**config.mk**
```make
export PLATFORM = asap7
export DESIGN_NAME = adc_acq_seqgen
export DESIGN_NICKNAME = d
export VERILOG_FILES = /design/src/rtl/adc_acq_seqgen.sv
export SDC_FILE = /design/constraint.sdc
export NUM_CORES = 1
export LEC_CHECK = 0
export BUFFER_PORTS_ARGS = -buffer_cell BUFx2_ASAP7_75t_R
export CAP_MARGIN = 40
export CORE_UTILIZATION = 30
export CORNER = WC
export DETAILED_ROUTE_END_ITERATION = 12
export SYNTH_ARGS = -nofsm -noshare
export SYNTH_HDL_FRONTEND = slang
export SYNTH_SLANG_ARGS = --single-unit
```
**constraint.sdc**
```tcl
# times in ps, capacitances in fF
create_clock -name CLK -period 1280 [get_ports CLK]
set_input_delay 256 -clock CLK [delete_from_list [all_inputs] [get_ports CLK]]
set_output_delay 256 -clock CLK [all_outputs]
set_load 2 [all_outputs]
```
**src/rtl/adc_acq_seqgen.sv**
```systemverilog
// ADC acquisition sequencer: turns the ACQ_WND rising edge into a delayed,
// decimated capture window with sample strobes, completion pulses and counters.
module adc_acq_seqgen #(
    parameter int unsigned DLY_W  = 32,
    parameter int unsigned SPE_W  = 32,
    parameter int unsigned DEC_W  = 8,
    parameter int unsigned ECHO_W = 16
) (
    input  logic              CLK,
    input  logic              RESET,
    input  logic              ACQ_WND,
    input  logic [DLY_W-1:0]  ADC_INIT_DELAY,
    input  logic [SPE_W-1:0]  SAMPLES_PER_ECHO,
    input  logic [DEC_W-1:0]  DECIM,
    input  logic              ABORT_ON_FALL,
    input  logic              CNT_CLR,
    output logic              ACQ_EN,
    output logic              SMP_STB,
    output logic              BUSY,
    output logic              DONE,
    output logic              ABORTED,
    output logic [ECHO_W-1:0] ECHO_CNT,
    output logic [ECHO_W-1:0] MISSED_CNT
);

    typedef enum logic [1:0] {IDLE, DELAY, ACQ, FIN} state_t;

    state_t             r_state, w_state_nx;
    logic               r_wnd_q;
    logic [DLY_W-1:0]   r_dly_cnt, w_dly_cnt_nx;
    logic [SPE_W-1:0]   r_spe, w_spe_nx, r_smp_cnt, w_smp_cnt_nx;
    logic [DEC_W-1:0]   r_dec, w_dec_nx, r_dec_cnt, w_dec_cnt_nx;
    logic               r_acq_en, w_acq_en_nx;
    logic               r_stb, w_stb_nx;
    logic               r_busy;
    logic               r_done, w_done_nx;
    logic               r_aborted, w_aborted_nx;
    logic [ECHO_W-1:0]  r_echo, r_missed;
    logic               w_trig, w_abort;

    assign w_trig  = ACQ_WND & ~r_wnd_q;
    assign w_abort = ABORT_ON_FALL & ~ACQ_WND;

    always_comb begin
        w_state_nx   = r_state;
        w_dly_cnt_nx = r_dly_cnt;
        w_spe_nx     = r_spe;
        w_dec_nx     = r_dec;
        w_smp_cnt_nx = r_smp_cnt;
        w_dec_cnt_nx = r_dec_cnt;
        w_acq_en_nx  = r_acq_en;
        w_stb_nx     = 1'b0;
        w_done_nx    = 1'b0;
        w_aborted_nx = 1'b0;
        case (r_state)
            IDLE: begin
                if (w_trig) begin
                    w_state_nx   = DELAY;
                    // Counters run down to zero, so load value-1 (a zero setting acts as 1)
                    w_dly_cnt_nx = (ADC_INIT_DELAY == '0) ? '0 : ADC_INIT_DELAY - DLY_W'(1);
                    w_spe_nx     = SAMPLES_PER_ECHO;
                    w_dec_nx     = (DECIM == '0) ? DEC_W'(1) : DECIM;
                end
            end
            DELAY: begin
                if (w_abort) begin
                    w_state_nx   = FIN;
                    w_aborted_nx = 1'b1;
                end else if (r_dly_cnt == '0) begin
                    if (r_spe == '0) begin
                        w_state_nx = FIN;
                        w_done_nx  = 1'b1;
                    end else begin
                        w_state_nx   = ACQ;
                        w_acq_en_nx  = 1'b1;
                        w_stb_nx     = 1'b1;
                        w_smp_cnt_nx = r_spe - SPE_W'(1);
                        w_dec_cnt_nx = r_dec - DEC_W'(1);
                    end
                end else begin
                    w_dly_cnt_nx = r_dly_cnt - DLY_W'(1);
                end
            end
            ACQ: begin
                if (w_abort) begin
                    w_state_nx   = FIN;
                    w_acq_en_nx  = 1'b0;
                    w_aborted_nx = 1'b1;
                end else if (r_dec_cnt == '0) begin
                    if (r_smp_cnt == '0) begin
                        w_state_nx  = FIN;
                        w_acq_en_nx = 1'b0;
                        w_done_nx   = 1'b1;
                    end else begin
                        w_smp_cnt_nx = r_smp_cnt - SPE_W'(1);
                        w_dec_cnt_nx = r_dec - DEC_W'(1);
                        w_stb_nx     = 1'b1;
                    end
                end else begin
                    w_dec_cnt_nx = r_dec_cnt - DEC_W'(1);
                end
            end
            FIN: begin
                w_state_nx  = IDLE;
                w_acq_en_nx = 1'b0;
            end
            default: begin
                w_state_nx  = IDLE;
                w_acq_en_nx = 1'b0;
            end
        endcase
    end

    always_ff @(posedge CLK or posedge RESET) begin
        if (RESET) begin
            r_state   <= IDLE;
            r_wnd_q   <= 1'b0;
            r_dly_cnt <= '0;
            r_spe     <= '0;
            r_dec     <= '0;
            r_smp_cnt <= '0;
            r_dec_cnt <= '0;
            r_acq_en  <= 1'b0;
            r_stb     <= 1'b0;
            r_busy    <= 1'b0;
            r_done    <= 1'b0;
            r_aborted <= 1'b0;
        end else begin
            r_state   <= w_state_nx;
            r_wnd_q   <= ACQ_WND;
            r_dly_cnt <= w_dly_cnt_nx;
            r_spe     <= w_spe_nx;
            r_dec     <= w_dec_nx;
            r_smp_cnt <= w_smp_cnt_nx;
            r_dec_cnt <= w_dec_cnt_nx;
            r_acq_en  <= w_acq_en_nx;
            r_stb     <= w_stb_nx;
            r_busy    <= (w_state_nx != IDLE);
            r_done    <= w_done_nx;
            r_aborted <= w_aborted_nx;
        end
    end

    // Clear wins over any increment landing on the same edge
    always_ff @(posedge CLK or posedge RESET) begin
        if (RESET) begin
            r_echo   <= '0;
            r_missed <= '0;
        end else if (CNT_CLR) begin
            r_echo   <= '0;
            r_missed <= '0;
        end else begin
            if (w_done_nx)
                r_echo <= r_echo + ECHO_W'(1);
            if (w_trig && (r_state != IDLE) && (r_missed != '1))
                r_missed <= r_missed + ECHO_W'(1);
        end
    end

    assign ACQ_EN     = r_acq_en;
    assign SMP_STB    = r_stb;
    assign BUSY       = r_busy;
    assign DONE       = r_done;
    assign ABORTED    = r_aborted;
    assign ECHO_CNT   = r_echo;
    assign MISSED_CNT = r_missed;

endmodule

```
**asap7_excerpts/config.mk**
```make
# Some lines of asap7/config.mk
# A value set with ?= is a default, which the design's own settings replace.
export DONT_USE_CELLS          = *x1p*_ASAP7* *xp*_ASAP7*
export DONT_USE_CELLS          += SDF* ICG*
export PLACE_DENSITY ?= 0.60
export MIN_ROUTING_LAYER       ?= M2
export MIN_CLK_ROUTING_LAYER   ?= M4
export MAX_ROUTING_LAYER       ?= M7
```
**asap7_excerpts/tech.lef**
```lef
# Some lines of asap7/lef/asap7_tech_1x_201209.lef
LAYER M2
  TYPE ROUTING ;
  DIRECTION HORIZONTAL ;
  WIDTH 0.018 ;
  PITCH 0.045 0.036 ;
END M2
LAYER M3
  TYPE ROUTING ;
  DIRECTION VERTICAL ;
  PITCH 0.036 ;
  WIDTH 0.018 ;
END M3
LAYER M4
  TYPE ROUTING ;
  DIRECTION HORIZONTAL ;
  PITCH 0.048 ;
  WIDTH 0.024 ;
END M4
LAYER M5
  TYPE ROUTING ;
  DIRECTION VERTICAL ;
  PITCH 0.048 ;
  WIDTH 0.024 ;
END M5
LAYER M6
  TYPE ROUTING ;
  DIRECTION HORIZONTAL ;
  PITCH 0.064 ;
  WIDTH 0.032 ;
END M6
LAYER M7
  TYPE ROUTING ;
  DIRECTION VERTICAL ;
  PITCH 0.064 ;
  WIDTH 0.032 ;
  TYPE ROUTING ;
  DIRECTION VERTICAL ;
END M7
# Some lines of asap7/lef/asap7sc7p5t_28_R_1x_220121a.lef
SITE asap7sc7p5t
  CLASS CORE ;
  SIZE 0.054 BY 0.270 ;
END asap7sc7p5t
```
**asap7_excerpts/setRC.tcl**
```tcl
# Some lines of asap7/setRC.tcl
# kohm/um and fF/um, for estimates until the routed wires are extracted.
set_layer_rc -layer M2 -resistance 4.62311E-02 -capacitance 1.84542E-01
set_layer_rc -layer M3 -resistance 3.63251E-02 -capacitance 1.53955E-01
set_layer_rc -layer M4 -resistance 2.03083E-02 -capacitance 1.89434E-01
set_layer_rc -layer M5 -resistance 1.93005E-02 -capacitance 1.71593E-01
set_layer_rc -layer M6 -resistance 1.18619E-02 -capacitance 1.76146E-01
set_layer_rc -layer M7 -resistance 1.25311E-02 -capacitance 1.47030E-01
set_wire_rc -signal -resistance 3.23151E-02 -capacitance 1.73323E-01
set_wire_rc -clock -resistance 5.13971E-02 -capacitance 1.44549E-01
```
**asap7_excerpts/cells.lib**
```liberty
/* Excerpt of the cell library that the flow read, with its values unchanged. Cells: for some kinds
   of gate, the type with the most total area after synthesis of run 1. It also covers part of the
   worst setup path after layout of run 1. Delay tables are given for some arcs of that path. Where
   several tables fit an arc's edges, the slowest sets its delay; tables that set no delay on this
   path are left out. Further tables are examples, with their first few index points only. All files
   have the units and conditions of the first. Everything else is left out. */
/* asap7/lib/NLDM/asap7sc7p5t_AO_RVT_SS_nldm_211120.lib.gz */
library (asap7sc7p5t_AO_RVT_SS_nldm_211120) {
  delay_model : table_lookup;
  capacitive_load_unit (1,ff);
  leakage_power_unit : "1pW";
  time_unit : "1ps";
  voltage_unit : "1V";
  nom_temperature : 100;
  nom_voltage : 0.63;
  operating_conditions (PVT_0P63V_100C) {
    process : 1;
    temperature : 100;
    voltage : 0.63;
  }
  lu_table_template (delay_template_7x7_x1) {
    variable_1 : input_net_transition;
    variable_2 : total_output_net_capacitance;
  }
  cell (AO211x2_ASAP7_75t_R) {
    area : 0.23328;
    pin (Y) {
      direction : output;
      function : "(A1 * A2) + (B) + (C)";
      max_capacitance : 92.16;
      timing () {
        related_pin : "B";
        timing_sense : positive_unate;
        timing_type : combinational;
        when : "(A1 * !A2 * !C)";
        cell_rise (delay_template_7x7_x1) {
          index_1 ("5, 10, 20, 40, 80, 160, 320");
          index_2 ("1.44, 2.88, 5.76, 11.52, 23.04, 46.08, 92.16");
          values ( \
            "32.2187, 37.981, 48.0111, 66.9452, 104.023, 177.926, 325.481", \
            "33.8056, 39.5593, 49.6043, 68.4957, 105.604, 179.503, 327.062", \
            "37.3209, 43.0632, 53.1036, 71.9991, 109.115, 183.022, 330.575", \
            "44.8937, 50.6137, 60.6411, 79.5461, 116.683, 190.616, 338.183", \
            "57.9014, 63.7977, 73.9324, 92.84, 129.954, 203.877, 351.466", \
            "76.683, 83.0768, 93.463, 112.618, 149.751, 223.708, 371.27", \
            "104.696, 111.84, 123.066, 142.419, 179.573, 253.47, 401.344" \
          );
        }
      }
    }
    pin (A1) {
      direction : input;
      capacitance : 0.843544;
    }
    pin (A2) {
      direction : input;
      capacitance : 0.793978;
    }
    pin (B) {
      direction : input;
      capacitance : 0.768002;
    }
    pin (C) {
      direction : input;
      capacitance : 0.807729;
    }
  }
}
/* asap7/lib/NLDM/asap7sc7p5t_OA_RVT_SS_nldm_211120.lib.gz */
library (asap7sc7p5t_OA_RVT_SS_nldm_211120) {
  power_lut_template (power_template_7x7_x1) {
    variable_1 : input_transition_time;
    variable_2 : total_output_net_capacitance;
  }
  cell (OA21x2_ASAP7_75t_R) {
    area : 0.10206;
    leakage_power () {
      value : 2495.68;
    }
    pin (Y) {
      direction : output;
      function : "(A1 * B) + (A2 * B)";
      max_capacitance : 92.16;
      internal_power () {
        related_pin : "B";
        when : "(!A1 * A2)";
        rise_power (power_template_7x7_x1) {
          index_1 ("5, 10");
          index_2 ("1.44, 2.88");
          values ( \
            "0.137654, 0.143701", \
            "0.135728, 0.141562" \
          );
        }
      }
    }
    pin (A1) {
      direction : input;
      capacitance : 0.513005;
    }
    pin (A2) {
      direction : input;
      capacitance : 0.542924;
    }
    pin (B) {
      direction : input;
      capacitance : 0.531608;
    }
  }
}
/* asap7/lib/NLDM/asap7sc7p5t_SEQ_RVT_SS_nldm_220123.lib */
library (asap7sc7p5t_SEQ_RVT_SS_nldm_220123) {
  power_lut_template (passive_power_template_7x1) {
    variable_1 : input_transition_time;
  }
  cell (DFFASRHQNx1_ASAP7_75t_R) {
    area : 0.37908;
    leakage_power () {
      value : 4004.39;
    }
    pin (QN) {
      direction : output;
      function : "IQN";
      max_capacitance : 46.08;
    }
    pin (CLK) {
      direction : input;
      capacitance : 0.433982;
      internal_power () {
        when : "(!D * !RESETN * !SETN * !QN)";
        rise_power (passive_power_template_7x1) {
          index_1 ("5, 10, 20");
          values ( \
            "0.212268, 0.210696, 0.208206" \
          );
        }
      }
    }
    pin (D) {
      direction : input;
      capacitance : 0.527811;
    }
    pin (RESETN) {
      direction : input;
      capacitance : 0.704025;
    }
    pin (SETN) {
      direction : input;
      capacitance : 1.02641;
    }
    ff (IQN,IQNN) {
      clear : "!SETN";
      clocked_on : "CLK";
      next_state : "!D";
      preset : "!RESETN";
    }
  }
}
/* asap7/lib/NLDM/asap7sc7p5t_SIMPLE_RVT_SS_nldm_211120.lib.gz */
library (asap7sc7p5t_SIMPLE_RVT_SS_nldm_211120) {
  lu_table_template (delay_template_7x7_x1) {
    variable_1 : input_net_transition;
    variable_2 : total_output_net_capacitance;
  }
  cell (AND3x1_ASAP7_75t_R) {
    area : 0.08748;
    leakage_power () {
      value : 1507.8;
    }
    pin (Y) {
      direction : output;
      function : "(A * B * C)";
      max_capacitance : 46.08;
      timing () {
        related_pin : "A";
        timing_sense : positive_unate;
        timing_type : combinational;
        cell_rise (delay_template_7x7_x1) {
          index_1 ("5, 10, 20, 40, 80, 160, 320");
          index_2 ("0.72, 1.44, 2.88, 5.76, 11.52, 23.04, 46.08");
          values ( \
            "32.363, 38.2503, 48.4639, 67.4339, 104.471, 178.087, 325.214", \
            "33.5846, 39.4372, 49.68, 68.6199, 105.639, 179.299, 326.463", \
            "36.3848, 42.2546, 52.4902, 71.4648, 108.483, 182.143, 329.266", \
            "42.2451, 48.0964, 58.3239, 77.2968, 114.34, 188.013, 335.146", \
            "51.2541, 57.2655, 67.7861, 86.8712, 123.962, 197.656, 344.785", \
            "64.2065, 70.3738, 81.1003, 100.238, 137.65, 211.459, 358.514", \
            "83.2078, 89.9313, 100.73, 120.083, 157.588, 231.931, 379.383" \
          );
        }
      }
    }
    pin (A) {
      direction : input;
      capacitance : 0.548668;
    }
    pin (B) {
      direction : input;
      capacitance : 0.511133;
    }
    pin (C) {
      direction : input;
      capacitance : 0.510343;
    }
  }
}
```
## Yosys cells after proc, flatten, opt, wreduce, memory -nomap -nowiden

Cells that the tools add are included.

- Bits in registers: 152
- Word-level logic and storage cells: 118

- Multiplexer cells: 55
- Bitwise logic cells: 4
- Eq/ne operators: 15
- Add/sub/neg operators: 8
- Reductions and logical operators: 22

Operator list:

| cell | number |
|---|---|
| $mux W32 | 10 |
| $logic_not A32 Y1 | 4 |
| $pmux W32 S2 | 2 |
| $sub A32 B1 Y32 const B | 4 |
| $mux W16 | 4 |
| $mux W8 | 7 |
| $add A16 B1 Y16 const B | 2 |
| $mux W1 | 21 |
| $logic_not A8 Y1 | 2 |
| $ne A16 B16 Y1 const B | 1 |
| $ne A2 B2 Y1 const B | 8 |
| $pmux W8 S2 | 1 |
| $sub A8 B1 Y8 const B | 2 |
| $mux W2 | 6 |
| $reduce_and A6 Y1 | 2 |
| $reduce_bool A2 Y1 | 6 |
| $ne A3 B3 Y1 const B | 3 |
| $pmux W2 S4 | 1 |
| $reduce_and A7 Y1 | 1 |
| $eq A2 B2 Y1 const B | 2 |
| $pmux W1 S2 | 2 |
| $reduce_and A4 Y1 | 1 |
| $pmux W1 S3 | 1 |
| $reduce_bool A3 Y1 | 1 |
| 7 further kinds | 10 |

## Depth between registers and ports, before layout

Gate-level depths: netlist of run 1.

- Depth in word-level cells: 7
- Gate-level depth with buffers: 13
- Gate-level depth less buffers: 8

## Least setup slack after synthesis of run 1

OpenSTA, ideal clock, no wires.

- Path kind: input-to-reg
- Start: in ADC_INIT_DELAY[4]
- End: reg r_dly_cnt[20]
- Setup slack: 531.2 ps
- Data arrival time: 713.0 ps
- Buffers on the path: 1
- Library setup time: 35.7 ps
- Stages on the path: 8
- Required time: 1,244.3 ps
- Cells stage by stage: OR5x1 -> OR4x1 -> BUFx3 -> OR3x1 -> OR4x1 -> OR3x1 -> XNOR2x1 -> AO221x1

- Word-level cells in the longest chain between the ends: 4

Ends and longest elaborated chain:

| what | line | source |
|---|---|---|
| start, declared | 12 | `input logic [DLY_W-1:0] ADC_INIT_DELAY,` |
| $sub A32 B1 Y32 or $logic_not A32 Y1 (tied branches) | 60 | `w_dly_cnt_nx = (ADC_INIT_DELAY == '0) ? '0 : ADC_INIT_DELAY - DLY_W'(1);` |
| $mux W32 * | 60 |  |
| $mux W32 * | 57 | `if (w_trig) begin` |
| $pmux W32 S2 * | 55 | `case (r_state)` |
| end signal, assigned | 131 | `r_dly_cnt <= w_dly_cnt_nx;` |
| end, declared | 30 | `logic [DLY_W-1:0] r_dly_cnt, w_dly_cnt_nx;` |

Every way passes the cells marked *; elsewhere a longest branch is shown, timed or not. The select of a mux whose other input is x is not followed.
A chain may end at the register's enable or synchronous reset.

## Worst setup path in the final report of run 1

- Start: reg r_state[0]
- End: reg r_smp_cnt[21]

- Word-level cells in the longest chain between the ends: 3

Ends and longest elaborated chain:

| what | line | source |
|---|---|---|
| start, declared | 28 | `state_t r_state, w_state_nx;` |
| start signal, assigned | 129 | `r_state <= w_state_nx;` |
| $eq A2 B2 Y1 or $eq A2 B1 Y1 (tied branches) | 55 |  |
| $ne A2 B2 Y1 (no source line) or $reduce_bool A2 Y1 (tied branches) | - |  |
| $reduce_and A7 Y1 (no source line) | - |  |
| end signal, assigned | 134 | `r_smp_cnt <= w_smp_cnt_nx;` |
| end, declared | 31 | `logic [SPE_W-1:0] r_spe, w_spe_nx, r_smp_cnt, w_smp_cnt_nx;` |

Several ways; a longest one is shown, not always the timed one.

## The excerpt's cells in the synthesized netlist of run 1

Cells by type:

| cell type | number | area of all instances (µm²) |
|---|---|---|
| DFFASRHQNx1 | 152 | 57.620 |
| OA21x2 | 93 | 9.492 |
| AND3x1 | 83 | 7.261 |
| AO211x2 | 3 | 0.700 |
| other types (35) | 761 | 74.110 |
| total | 1,092 | 149.183 |

## Worst setup path after layout of run 1, arc by arc

Loads are pin plus wire capacitance. Wire resistance can move a delay away from a plain table lookup.

- Path kind: reg-to-reg
- Clock arrival at the launching flip-flop: 119.4 ps

Arc by arc:

| cell type | arc | edge in and out | wire delay to the input (ps) | input slew (ps) | load capacitance (fF) | cell delay (ps) | arrival at the output (ps) |
|---|---|---|---|---|---|---|---|
| DFFASRHQNx1 | CLK to QN | rise to fall | 0.0 | 20.3 | 1.14 | 91.4 | 210.8 |
| BUFx2 | A to Y | fall to fall | 0.0 | 40.1 | 28.23 | 103.3 | 314.1 |
| NAND2x1 | A to Y | fall to rise | 2.8 | 160.8 | 7.94 | 117.8 | 434.8 |
| BUFx3 | A to Y | rise to rise | 0.3 | 152.3 | 28.93 | 112.7 | 547.7 |
| AO21x1 | A1 to Y | rise to rise | 7.4 | 156.1 | 3.02 | 64.0 | 619.2 |
| AND3x1 | A to Y | rise to rise | 0.2 | 52.1 | 15.95 | 143.3 | 762.7 |
| AND5x1 | A to Y | rise to rise | 2.5 | 245.8 | 2.48 | 107.0 | 872.2 |
| OA211x2 | B to Y | rise to rise | 0.1 | 52.6 | 0.79 | 47.9 | 920.2 |
| AO211x2 | B to Y | rise to rise | 0.1 | 25.6 | 0.58 | 36.0 | 956.2 |

- Data arrival time: 956.3 ps
- Required time: 1,362.5 ps
- Setup slack: 406.2 ps

==> key figures, run 1 <==
Status
  – Outcome: finished clean

Power
  – Power Internal: 0.3824 mW
  – Seq pwr share: 34.1%
  – PD cells: 3717 nW/um^2
  – Switching share of power: 40.00%
  – P_leak: 1703 nW
  – Logic pwr share: 44.9%
  – NetSw: 0.2561 mW
  – Pwr Total: 0.6403 mW
  – Worst vdd ir: 1126 uV
  – Clock Power Share: 21.0%

Setup path
  – CP required: 1362 ps
  – Worst path cell trace: BUFx2 -> NAND2x1 -> BUFx3 -> AO21x1 -> AND3x1 -> AND5x1 -> OA211x2 -> AO211x2
  – Crit path max-delay cell type: AND3x1
  – Max incr delay on CP: 143 ps
  – Largest delay contributor family on the critical path: simple AND/OR/NAND/NOR gates
  – WP buf/inv: 2
  – CP startpoint kind: register
  – Crit path arrival time: 956 ps
  – Worst Path Max Fanout: 38
  – Worst Path Class, Setup: reg -> reg
  – Crit end category: register

Yosys
  – Adder-cell share of the synthesized area: 0%
  – FF+latch count, synth: 152
  – Largest family of logic cells by synthesized area: simple AND/OR/NAND/NOR gates
  – Post-synthesis simple-gate area fraction: 26.01%
  – Syn avg cell area: 0.1366 um^2
  – Synth warnings: 1
  – Compound-Gate Fraction of Synth Area: 24.74%
  – Gate Count Post-Synth: 1092
  – Synthesized area: 149.2 um^2
  – XOR/XNOR share of the synthesized area: 4.525%
  – Yosys cell types: 39
  – Sequential-to-total area share from yosys stat: 38.62%

CTS
  – Post-CTS Setup Inserts: 0
  – CTS clk-pin slew, worst paths: 20 ps
  – CTS tree: done
  – Root buf cell: BUFx8
  – Cts bufs inserted: 17
  – CTS max path bufs: 2
  – Post-cts sizing count: 0
  – Clock Latency Late Sink: 122 ps
  – Number of H-tree levels: 4
  – Post-CTS Hold Fix Bufs: 0
  – # clock sinks: 152

Global route
  – First-pass GRT wire length: 5.620 mm
  – Tot GR Track Use: 7.572%
  – Grt ovf: 0
  – Vias in the first global route: 10280
  – Pin count of the biggest net entering global routing: 79

STA
  – Fin. Hold Viols: 0
  – Fin crit period: 873.8 ps
  – Measured slew at the worst slew-check pin: 254.6 ps
  – Period utilization: 68.27%
  – Final-report setup violation count: 0
  – Slew margin rel.: 20.43%
  – Worst Slack Setup Final: 406.2 ps
  – FMAX: 1144 MHz
  – Setup TNS: 0 ps
  – Final slew viol count: 0
  – WHS: 82.44 ps
  – RSZ-0062 raised after global routing: no
  – Setup Skew: 12.82 ps

Placement
  – DP HPWL: 2.627 mm
  – Placed cells: 1460
  – Cell Area, Placed: 164.6 um^2
  – Port bufs: 113
  – GPL Wtd Cong: 0.5789
  – DP Worst Slack: 422.5 ps

Cells and area
  – Design area: 172.2 um^2
  – Area growth from synthesis to layout: 15.46%
  – Ant diodes: 0
  – Most frequent cells in the layout: DFFASRHQNx1, TIEHIx1, BUFx2
  – Non-Filler Instances: 1492
  – Final core utilization: 34.97%
  – Share of layout cells above drive strength 1: 30.27%
  – Final nets: 1392

Route
  – WL final: 3.631 mm
  – DR DRC count: 0
  – M3 Routed Length: 1.829 mm
  – WL per Instance: 2.434 um
  – Wire length on M2: 1.395 mm
  – DRT antenna net count: 0
  – Routed wl M4: 309 um
  – Pre-antenna DRT Iters: 4
  – Routed via count: 11600
  – 1st-iter DRT viols: 338
  – Top Layer Used: M5
  – DR vias/cell: 7.773

Floorplan
  – Row count: 82
  – Die width: 24.30 um
  – Initial core utilization: 30.29%
  – # IOs: 114
  – Die Ht: 24.30 um
  – Core area: 492.6 um^2
  – Die Area: 590.4 um^2

Worst hold path
  – Worst Hold Class: reg -> reg

Run
  – Maximum Capacitance Violations: 0
==> flip-flops by register name (all words and copies together) (netlist names) <==
signal      cells
r_smp_cnt      32
r_dec_cnt       8
ABORTED         1
r_dec           8
r_spe          32
r_dly_cnt      32
MISSED_CNT     16
DONE            1
r_wnd_q         1
SMP_STB         1
ACQ_EN          1
BUSY            1
ECHO_CNT       16
r_state         2
==> metal layers <==
layer | vias to the layer above | GRT usage [%]
M1 | 4277 | -
M2 | 6589 | 17.30
M3 | 644 | 15.15
M4 | 87 | 2.548
M5 | 0 | 2.042
M6 | 0 | 0
M7 | - | 0
==> cells in the mapped netlist <==
cell type	count	share of area, %
AO31x2	1	0.16
NAND2x1	67	3.9
OA211x2	22	1.7
AO221x1	24	2.3
NOR2x1	25	1.5
OA21x2	93	6.4
XNOR2x2	35	3.8
BUFx3	4	0.23
AOI21x1	37	2.9
AO22x1	1	0.088
OR2x2	27	1.6
OAI21x1	40	3.1
AOI221x1	1	0.14
OR5x1	9	0.70
NAND3x1	2	0.22
INVx1	83	2.4
TIEHIx1	1	0.029
AO211x2	3	0.47
AOI22x1	5	0.49
AO21x1	68	4.0
XNOR2x1	1	0.12
OA222x2	3	0.35
AND3x1	83	4.9
INVx2	1	0.039
OAI22x1	9	0.88
OA22x2	4	0.39
DFFASRHQNx1	152	39
AND2x2	45	2.6
OR3x1	52	3.0
AOI211x1	4	0.47
AO33x2	1	0.098
AO32x1	8	0.63
AND4x1	54	3.7
AND5x1	30	2.3
OR4x1	19	1.3
NOR3x1	2	0.22
BUFx2	69	3.4
XOR2x2	6	0.65
OA31x2	1	0.15
==> power groups by stage <==
stage	logic, mW	registers, mW	clock network (mW)
after floorplan	0.261	0.207	0
after global placement	0.282	0.219	0
after detailed placement	0.287	0.219	0
after CTS	0.286	0.218	0.137
after global routing	0.301	0.222	0.141
final	0.287	0.218	0.134
==> layout make-up <==
| type | count | area, um^2 |
|---|---|---|
| fillers | 2349 | 320.3 |
| multi-input cells | 782 | 82.45 |
| flip-flops and latches | 152 | 57.62 |
| repair buffers | 126 | 9.360 |
| tie cells | 152 | 6.648 |
| clock buffers | 19 | 5.686 |
| well taps | 164 | 4.782 |
| inverters | 84 | 3.747 |
| clock inverters | 13 | 1.954 |
==> worst paths after layout <==
check,startpoint,slack (ps),to,depth (start not counted)
setup / recovery,r_state[0]$_DFF_PP0_,406,r_smp_cnt[21]$_DFFE_PP0P_,8
hold / removal,r_smp_cnt[9]$_DFFE_PP0P_,82,r_smp_cnt[9]$_DFFE_PP0P_,1
hold reg to reg,r_smp_cnt[9]$_DFFE_PP0P_,82,r_smp_cnt[9]$_DFFE_PP0P_,1
min in group asynchronous,RESET,171,MISSED_CNT[1]$_DFFE_PP0P_,2
max in group asynchronous,RESET,868,r_dec_cnt[0]$_DFFE_PP0P_,3
setup reg to reg,r_state[0]$_DFF_PP0_,406,r_smp_cnt[21]$_DFFE_PP0P_,8
==> cells by family (layout without fill, tap and decap cells) <==
family | after synthesis | after routing
compound gates | 325 | 325
xor+xnor | 42 | 42
buf+inv | 157 | 242
other cells | 1 | 152
simple gates | 415 | 415
flops | 152 | 152
Note: power is estimated with default switching activity, not from simulation.
==> run 2, diff against run 1 <==
--- a/config.mk
+++ b/config.mk
@@ -5,6 +5,7 @@
 export SDC_FILE = /design/constraint.sdc
 export NUM_CORES = 1
 export LEC_CHECK = 0
+export ABC_AREA = 1
 export BUFFER_PORTS_ARGS = -buffer_cell BUFx2_ASAP7_75t_R
 export CAP_MARGIN = 40
 export CORE_UTILIZATION = 30
==> constraint.sdc (replaced) <==
# times in ps, capacitances in fF
create_clock -name CLK -period 880 [get_ports CLK]
set_input_delay 176 -clock CLK [delete_from_list [all_inputs] [get_ports CLK]]
set_output_delay 176 -clock CLK [all_outputs]
set_load 2 [all_outputs]
==> run 2 against run 1 <==
Compared with the run above: setup slack got worse by 250 ps; total power rose by 70%; via count rose by 3.4%; worst hold slack worse by 14 ps; combinational power rose by 96%; maximum frequency up 21%; routed wire length is 0.66% higher; area after synthesis is 14% higher; global-route usage down 0.86 points; clock power grew 49%; critical path depth up 2; critical endpoint is now r_smp_cnt[29]$_DFFE_PP0P_; largest power group unchanged.
==> key figures, run 2 <==
Status
  – Outcome: finished clean (unchanged)

Global route
  – Tot GR Track Use: 6.707% (was 7.572%)
  – Grt ovf: 0 (unchanged)
  – Most Used Layer, Global Route: M2 (unchanged)
  – M3 Resource Use GR: 12.69% (was 15.15%)
  – Vias in the first global route: 10990 (was 10280)
  – Pin count of the biggest net entering global routing: 79 (unchanged)
  – First-pass GRT wire length: 5.791 mm (was 5.620 mm)
  – Routing usage on M4: 1.970% (was 2.548%)
  – M2 Track Usage GR: 16.92% (was 17.30%)

Cells and area
  – Design area: 193.9 um^2 (was 172.2 um^2)
  – Final nets: 1606 (was 1392)
  – Ant diodes: 0 (unchanged)
  – Final core utilization: 34.74% (was 34.97%)
  – Most frequent cells in the layout: NAND2x1, DFFASRHQNx1, TIEHIx1 (was DFFASRHQNx1, TIEHIx1, BUFx2)
  – Area growth from synthesis to layout: 13.93% (was 15.46%)
  – Share of layout cells above drive strength 1: 23.22% (was 30.27%)
  – Largest regs: r_dly_cnt (32), r_smp_cnt (32), r_spe (32) (unchanged)
  – Commonest non-fill, non-tap cell in the layout: NAND2x1
  – Fillers: 2623 (was 2349)

Setup path
  – Cell count of the worst reg-to-reg path: 10 (was 8)
  – Crit path max-delay cell type: DFFASRHQNx1 (was AND3x1)
  – Worst Path Max Fanout: 24 (was 38)
  – Reg-to-reg startpoint: r_state[1]$_DFF_PP0_ (was r_state[0]$_DFF_PP0_)
  – Worst setup path startpoint: r_state[1]$_DFF_PP0_ (was r_state[0]$_DFF_PP0_)
  – RR Endpoint: r_smp_cnt[29]$_DFFE_PP0P_ (was r_smp_cnt[21]$_DFFE_PP0P_)
  – Internal reg-to-reg setup slack: 156 ps (was 406 ps)
  – Worst Path Class, Setup: reg -> reg (unchanged)
  – Max incr delay on CP: 113 ps (was 143 ps)
  – CP startpoint kind: register (unchanged)
  – Crit end category: register (unchanged)
  – Crit path arrival time: 798 ps (was 956 ps)
  – Largest delay contributor family on the critical path: simple AND/OR/NAND/NOR gates (unchanged)
  – WP buf/inv: 2 (unchanged)
  – CP required: 954 ps (was 1362 ps)
  – CP most frequent cell: OAI21x1
  – Worst path cell trace: BUFx2 -> OAI21x1 -> AOI22x1 -> NAND2x1 -> NOR3x2 -> NAND3x1 -> INVx1 -> AOI21x1 -> NOR2x1 -> OAI21x1 (was BUFx2 -> NAND2x1 -> BUFx3 -> AO21x1 -> AND3x1 -> AND5x1 -> OA211x2 -> AO211x2)

Yosys
  – FF+latch count, synth: 152 (unchanged)
  – Yosys cell types: 37 (was 39)
  – Synth area leader: DFFASRHQNx1 (unchanged)
  – Synthesized area: 170.2 um^2 (was 149.2 um^2)
  – Commonest cells in the netlist: NAND2x1, DFFASRHQNx1, OAI21x1 (was DFFASRHQNx1, OA21x2, AND3x1, INVx1, BUFx2)
  – Syn avg cell area: 0.1326 um^2 (was 0.1366 um^2)
  – Sequential-to-total area share from yosys stat: 33.86% (was 38.62%)
  – Dominant synthesized flop cell: DFFASRHQNx1 (unchanged)
  – Post-synth ARST share: 100.0% (unchanged)
  – Share of the synthesized area in the top cell type: 33.86% (was 38.62%)
  – Gate Count Post-Synth: 1283 (was 1092)
  – Ranking of synthesized cells by area: DFFASRHQNx1, OAI21x1, NAND2x1, NOR2x1, NAND3x1 (was DFFASRHQNx1, OA21x2, AND3x1, AO21x1, NAND2x1)
  – Synth warnings: 1 (unchanged)
  – Most frequent cell after synthesis: NAND2x1 (was DFFASRHQNx1)

CTS
  – Root buf cell: BUFx8 (unchanged)
  – Post-CTS Setup Inserts: 0 (unchanged)
  – CTS tree: done (unchanged)
  – Post-cts sizing count: 0 (unchanged)
  – Number of H-tree levels: 4 (unchanged)
  – # clock sinks: 152 (unchanged)
  – Clock Latency Late Sink: 116 ps (was 122 ps)
  – CTS clk-pin slew, worst paths: 20 ps (about the same)
  – CTS max path bufs: 2 (unchanged)
  – Post-CTS Hold Fix Bufs: 0 (unchanged)
  – Cts bufs inserted: 17 (unchanged)

Placement
  – GPL Wtd Cong: 0.5739 (was 0.5789)
  – Cell Area, Placed: 186.7 um^2 (was 164.6 um^2)
  – DP HPWL: 2.720 mm (was 2.627 mm)
  – DP Worst Slack: 128.9 ps (was 422.5 ps)
  – Port bufs: 113 (unchanged)

STA
  – Worst Slack Setup Final: 156.3 ps (was 406.2 ps)
  – RSZ-0062 raised after global routing: no (unchanged)
  – Slew margin rel.: 21.65% (was 20.43%)
  – Measured slew at the worst slew-check pin: 250.7 ps (was 254.6 ps)
  – FMAX: 1382 MHz (was 1144 MHz)
  – Fin. Hold Viols: 0 (unchanged)
  – Final-report setup violation count: 0 (unchanged)
  – Setup TNS: 0 ps (unchanged)
  – Final slew viol count: 0 (unchanged)
  – Period utilization: 82.24% (was 68.27%)
  – Setup Skew: 8.816 ps (was 12.82 ps)
  – Fin crit period: 723.7 ps (was 873.8 ps)
  – WHS: 68.73 ps (was 82.44 ps)

Route
  – Routed via count: 11990 (was 11600)
  – WL final: 3.655 mm (was 3.631 mm)
  – Pre-antenna DRT Iters: 4 (unchanged)
  – WL per Instance: 2.130 um (was 2.434 um)
  – DR DRC count: 0 (unchanged)
  – DRT antenna net count: 0 (unchanged)
  – DR vias/cell: 6.988 (was 7.773)
  – 1st-iter DRT viols: 255 (was 338)

Worst hold path
  – Hold Path Cell Cnt: 1 (unchanged)
  – WHS Endpoint: r_wnd_q$_DFF_PP0_ (was r_smp_cnt[9]$_DFFE_PP0P_)
  – Worst Hold Class: in -> reg (was reg -> reg)
  – Hold path start: ACQ_WND (was r_smp_cnt[9]$_DFFE_PP0P_)

Floorplan
  – Row count: 87 (was 82)
  – Die Ht: 25.82 um (was 24.30 um)
  – Die width: 25.82 um (was 24.30 um)
  – Core area: 558.1 um^2 (was 492.6 um^2)
  – # IOs: 114 (unchanged)
  – Die Area: 666.5 um^2 (was 590.4 um^2)
  – Initial core utilization: 30.49% (was 30.29%)

Power
  – Worst vdd ir: 2154 uV (was 1126 uV)
  – P_leak: 1822 nW (was 1703 nW)
  – PD cells: 5614 nW/um^2 (was 3717 nW/um^2)

Run
  – Maximum Capacitance Violations: 0 (unchanged)
[run 2: changes by cell type in the layout (fill, tap and decap cells not counted), sizes merged, moves of 44 or more]
| cell | before | now |
|---|---|---|
| OA21 | 93 | 37 |
| AND3 | 83 | 35 |
| NOR2 | 25 | 126 |
| NAND2 | 67 | 164 |
| XOR2 | 6 | 50 |
| NAND3 | 2 | 58 |
| OAI21 | 40 | 126 |
[run 2: layer usage]
metal  wire (um)  vias to the layer above
M7             0                        -
M6             0                        0
M5            60                        0
M4           280                       55
M3          1731                      510
M2          1582                     6802
M1             -                     4625
[run 2: cells by family after synthesis]
| kind of cell | Yosys count | share of synthesized area (%) |
|---|---|---|
| buffers and inverters | 183 | 6.349 |
| other | 1 | 0.02570 |
| xor gates and xnor gates | 65 | 6.126 |
| AOI/OAI and AO/OA | 346 | 22.03 |
| DFF | 152 | 33.86 |
| and+or+nand+nor | 536 | 31.61 |
[run 2: where the power goes]
part | total (mW) | internal (mW) | leakage (nW) | switching [mW]
Sequential | 0.327 | 0.240 | 348 | 0.0866
Combinational | 0.562 | 0.245 | 1320 | 0.316
Clock | 0.199 | 0.125 | 151 | 0.0731
Total | 1.09 | 0.611 | 1820 | 0.476
[run 2: stage by stage]
step	total power, mW	std cells
6_report	1.088	1716
4_1_cts	1.093	1716
2_1_floorplan	0.8374	1434
3_3_place_gp	0.8858	1684
3_5_place_dp	0.8911	1684
5_1_grt	1.135	1716
[run 2: worst reg2reg max path, delay by kind of cell (launching register included)]
kind / cells / stage delay, ps
AND/OR/NAND/NOR: 4 / 250
AO/OA/AOI/OAI: 4 / 175
buffers and inverters: 2 / 144
flip-flops: 1 / 113
[run 2: final cells by class]
cell class | instances | area, um^2 | area share [%]
sequential | 152 | 57.62 | 29.72
clock buffer | 24 | 6.474 | 3.339
tap | 174 | 5.074 | 2.617
multi-input combinational | 947 | 101.7 | 52.46
tie | 152 | 6.648 | 3.429
timing repair buffer | 130 | 9.798 | 5.053
inverter | 129 | 5.876 | 3.031
clock inverter | 8 | 0.6853 | 0.3534
[run 2: how the worst max path moves through the flow]
stage	endpoint	slack (ps)	cells past startpoint
detailed placement	r_dly_cnt[4]$_DFFE_PP0P_	129	13
CTS	r_dly_cnt[16]$_DFFE_PP0P_	157	11
finish	r_smp_cnt[29]$_DFFE_PP0P_	156	10
global placement	r_dly_cnt[0]$_DFFE_PP0P_	138	13
floorplan	r_dly_cnt[30]$_DFFE_PP0P_	283	12
global route	r_dly_cnt[10]$_DFFE_PP0P_	126	11
==> run 3, diff against run 2 <==
==> constraint.sdc (replaced) <==
# times in ps, capacitances in fF
create_clock -name CLK -period 675 [get_ports CLK]
set_input_delay 135 -clock CLK [delete_from_list [all_inputs] [get_ports CLK]]
set_output_delay 135 -clock CLK [all_outputs]
set_load 2 [all_outputs]
==> run 3 against run 2 <==
Compared with the run above: total power up 30%; setup slack got worse by 130 ps; final cell count is 0.99% higher; via count increased by 1.2%; clock skew up 1.1 ps; register-to-register slack lost 130 ps; sequential share of layout area down 0.17 points; sequential power rose by 30%; critical path depth did not move; routed wire length is 1.2% higher; non-clock buffer count rose by 18; clock power up 25%; largest power group unchanged.
==> key figures, run 3 (synthesis gave the netlist of run 2 again) <==
Setup path
  – Worst Path Class, Setup: reg -> reg (unchanged)
  – CP most frequent cell: NAND2x1 (was OAI21x1)
  – Max incr delay on CP: 106 ps (was 113 ps)
  – Reg-to-reg startpoint: r_state[1]$_DFF_PP0_ (unchanged)
  – RR Endpoint: ECHO_CNT[12]$_DFFE_PP0P_ (was r_smp_cnt[29]$_DFFE_PP0P_)
  – Worst Path Max Fanout: 17 (was 24)
  – CP startpoint kind: register (unchanged)
  – CP required: 752 ps (was 954 ps)
  – Worst path cell trace: INVx4 -> NAND2x2 -> BUFx2 -> NOR2x1 -> NAND2x1 -> INVx2 -> OAI21x1 -> BUFx3 -> NAND3x1 -> NAND2x1 (was BUFx2 -> OAI21x1 -> AOI22x1 -> NAND2x1 -> NOR3x2 -> NAND3x1 -> INVx1 -> AOI21x1 -> NOR2x1 -> OAI21x1)
  – Cell count of the worst reg-to-reg path: 10 (unchanged)
  – Crit path arrival time: 724 ps (was 798 ps)
  – Crit end category: register (unchanged)
  – Crit path max-delay cell type: DFFASRHQNx1 (unchanged)
  – Internal reg-to-reg setup slack: 28 ps (was 156 ps)

Run
  – Maximum Capacitance Violations: 0 (unchanged)

CTS
  – Post-CTS Hold Fix Bufs: 0 (unchanged)
  – Cts bufs inserted: 17 (unchanged)
  – CTS clk-pin slew, worst paths: 19 ps (was 20 ps)
  – Root buf cell: BUFx8 (unchanged)
  – CTS tree: done (unchanged)
  – Clock Latency Late Sink: 116 ps (about the same)
  – CTS max path bufs: 2 (unchanged)
  – # clock sinks: 152 (unchanged)
  – Post-cts sizing count: 0 (unchanged)
  – Post-CTS Setup Inserts: 0 (unchanged)
  – Number of H-tree levels: 4 (unchanged)

Cells and area
  – Area growth from synthesis to layout: 14.60% (was 13.93%)
  – Most frequent cells in the layout: NAND2x1, DFFASRHQNx1, TIEHIx1 (unchanged)
  – Final nets: 1624 (was 1606)
  – Non-Filler Instances: 1733 (was 1716)
  – Share of layout cells above drive strength 1: 24.05% (was 23.22%)
  – Commonest non-fill, non-tap cell in the layout: NAND2x1 (unchanged)
  – Ant diodes: 0 (unchanged)
  – Fillers: 2663 (was 2623)
  – Largest regs: r_dly_cnt (32), r_smp_cnt (32), r_spe (32) (unchanged)

Worst hold path
  – Hold Path Cell Cnt: 1 (unchanged)
  – WHS Endpoint: r_wnd_q$_DFF_PP0_ (unchanged)
  – Hold path start: ACQ_WND (unchanged)
  – Worst Hold Class: in -> reg (unchanged)

Route
  – Top Layer Used: M5 (unchanged)
  – Pre-antenna DRT Iters: 4 (unchanged)
  – DR DRC count: 0 (unchanged)
  – Wire length on M2: 1.558 mm (was 1.582 mm)
  – M3 Routed Length: 1.784 mm (was 1.731 mm)
  – DRT antenna net count: 0 (unchanged)
  – Routed via count: 12130 (was 11990)
  – WL per Instance: 2.134 um (was 2.130 um)
  – 1st-iter DRT viols: 246 (was 255)
  – Routed wl M4: 299 um (was 280 um)
  – WL final: 3.698 mm (was 3.655 mm)
  – DR vias/cell: 7.001 (was 6.988)

Placement
  – Port bufs: 113 (unchanged)
  – DP HPWL: 2.839 mm (was 2.720 mm)
  – GPL Wtd Cong: 0.5797 (was 0.5739)
  – DP Worst Slack: 30.59 ps (was 128.9 ps)
  – Placed cells: 1702 (was 1684)

Global route
  – Grt ovf: 0 (unchanged)
  – Tot GR Track Use: 6.799% (was 6.707%)
  – Vias in the first global route: 11080 (was 10990)
  – Pin count of the biggest net entering global routing: 79 (unchanged)
  – First-pass GRT wire length: 5.871 mm (was 5.791 mm)

Floorplan
  – Core area: 558.1 um^2 (unchanged)
  – # IOs: 114 (unchanged)
  – Row count: 87 (unchanged)
  – Initial core utilization: 30.49% (unchanged)
  – Die Area: 666.5 um^2 (unchanged)
  – Die width: 25.82 um (unchanged)
  – Die Ht: 25.82 um (unchanged)

STA
  – FMAX: 1546 MHz (was 1382 MHz)
  – Final slew viol count: 0 (unchanged)
  – Setup TNS: 0 ps (unchanged)
  – RSZ-0062 raised after global routing: no (unchanged)
  – Final-report setup violation count: 0 (unchanged)
  – Period utilization: 95.85% (was 82.24%)
  – WHS: 28.86 ps (was 68.73 ps)
  – Measured slew at the worst slew-check pin: 246.0 ps (was 250.7 ps)
  – Worst Slack Setup Final: 27.98 ps (was 156.3 ps)
  – Slew margin rel.: 23.12% (was 21.65%)
  – Fin crit period: 647.0 ps (was 723.7 ps)
  – Setup Skew: 9.964 ps (was 8.816 ps)
  – Fin. Hold Viols: 0 (unchanged)

Power
  – P_leak: 1843 nW (was 1822 nW)
  – Pwr Total: 1.419 mW (was 1.088 mW)
  – PD cells: 7276 nW/um^2 (was 5614 nW/um^2)
  – Worst vdd ir: 3153 uV (was 2154 uV)

Status
  – Outcome: finished clean (unchanged)
[run 3: layer usage]
| layer | vias up | GRT usage, % |
|---|---|---|
| M1 | 4660 | - |
| M2 | 6837 | 16.80 |
| M3 | 578 | 13.24 |
| M4 | 57 | 1.976 |
| M5 | 0 | 1.127 |
| M6 | 0 | 0 |
| M7 | - | 0 |
[run 3: how the worst max path moves through the flow]
stage	from	endpoint	slack [ps]	cells after the start
after floorplan	ADC_INIT_DELAY[0]	r_dly_cnt[30]$_DFFE_PP0P_	119	12
after global placement	r_dly_cnt[1]$_DFFE_PP0P_	r_dly_cnt[28]$_DFFE_PP0P_	37	10
after detailed placement	ADC_INIT_DELAY[0]	r_dly_cnt[28]$_DFFE_PP0P_	31	13
after CTS	r_state[0]$_DFF_PP0_	ECHO_CNT[12]$_DFFE_PP0P_	31	9
after global routing	r_state[0]$_DFF_PP0_	ECHO_CNT[10]$_DFFE_PP0P_	4	9
final	r_state[1]$_DFF_PP0_	ECHO_CNT[12]$_DFFE_PP0P_	28	10
[run 3: report_power, final]
part / leakage (nW) / switching [mW] / internal [mW]
Sequential: 348 / 0.110 / 0.313
Combinational: 1350 / 0.417 / 0.328
Clock: 143 / 0.0943 / 0.154
[run 3: per-stage QoR]
stage | util [%] | instance area [um^2]
2_1_floorplan | - | 176.8
3_3_place_gp | 33.72 | 188.2
3_5_place_dp | 33.72 | 188.2
4_1_cts | 34.94 | 195.0
5_1_grt | 34.94 | 195.0
6_report | 34.94 | 195.0
[run 3: area by class of cell]
class,instances,area [um^2],share of cell area (%)
Inverter,129,5.876,3.013
Tap cell,174,5.074,2.602
Clock buffer,22,6.036,3.095
Sequential cell,152,57.62,29.55
Tie cell,152,6.648,3.409
Multi-Input combinational cell,947,101.7,52.15
Timing Repair Buffer,148,11.26,5.772
Clock inverter,9,0.8019,0.4112
[run 3: critical path: cells and delay by family, from the launching register on]
family                 cells  cell delay (ps)
buffers and inverters      4              250
and+or+nand+nor            5              201
DFF                        1              106
AOI/OAI and AO/OA          1               33
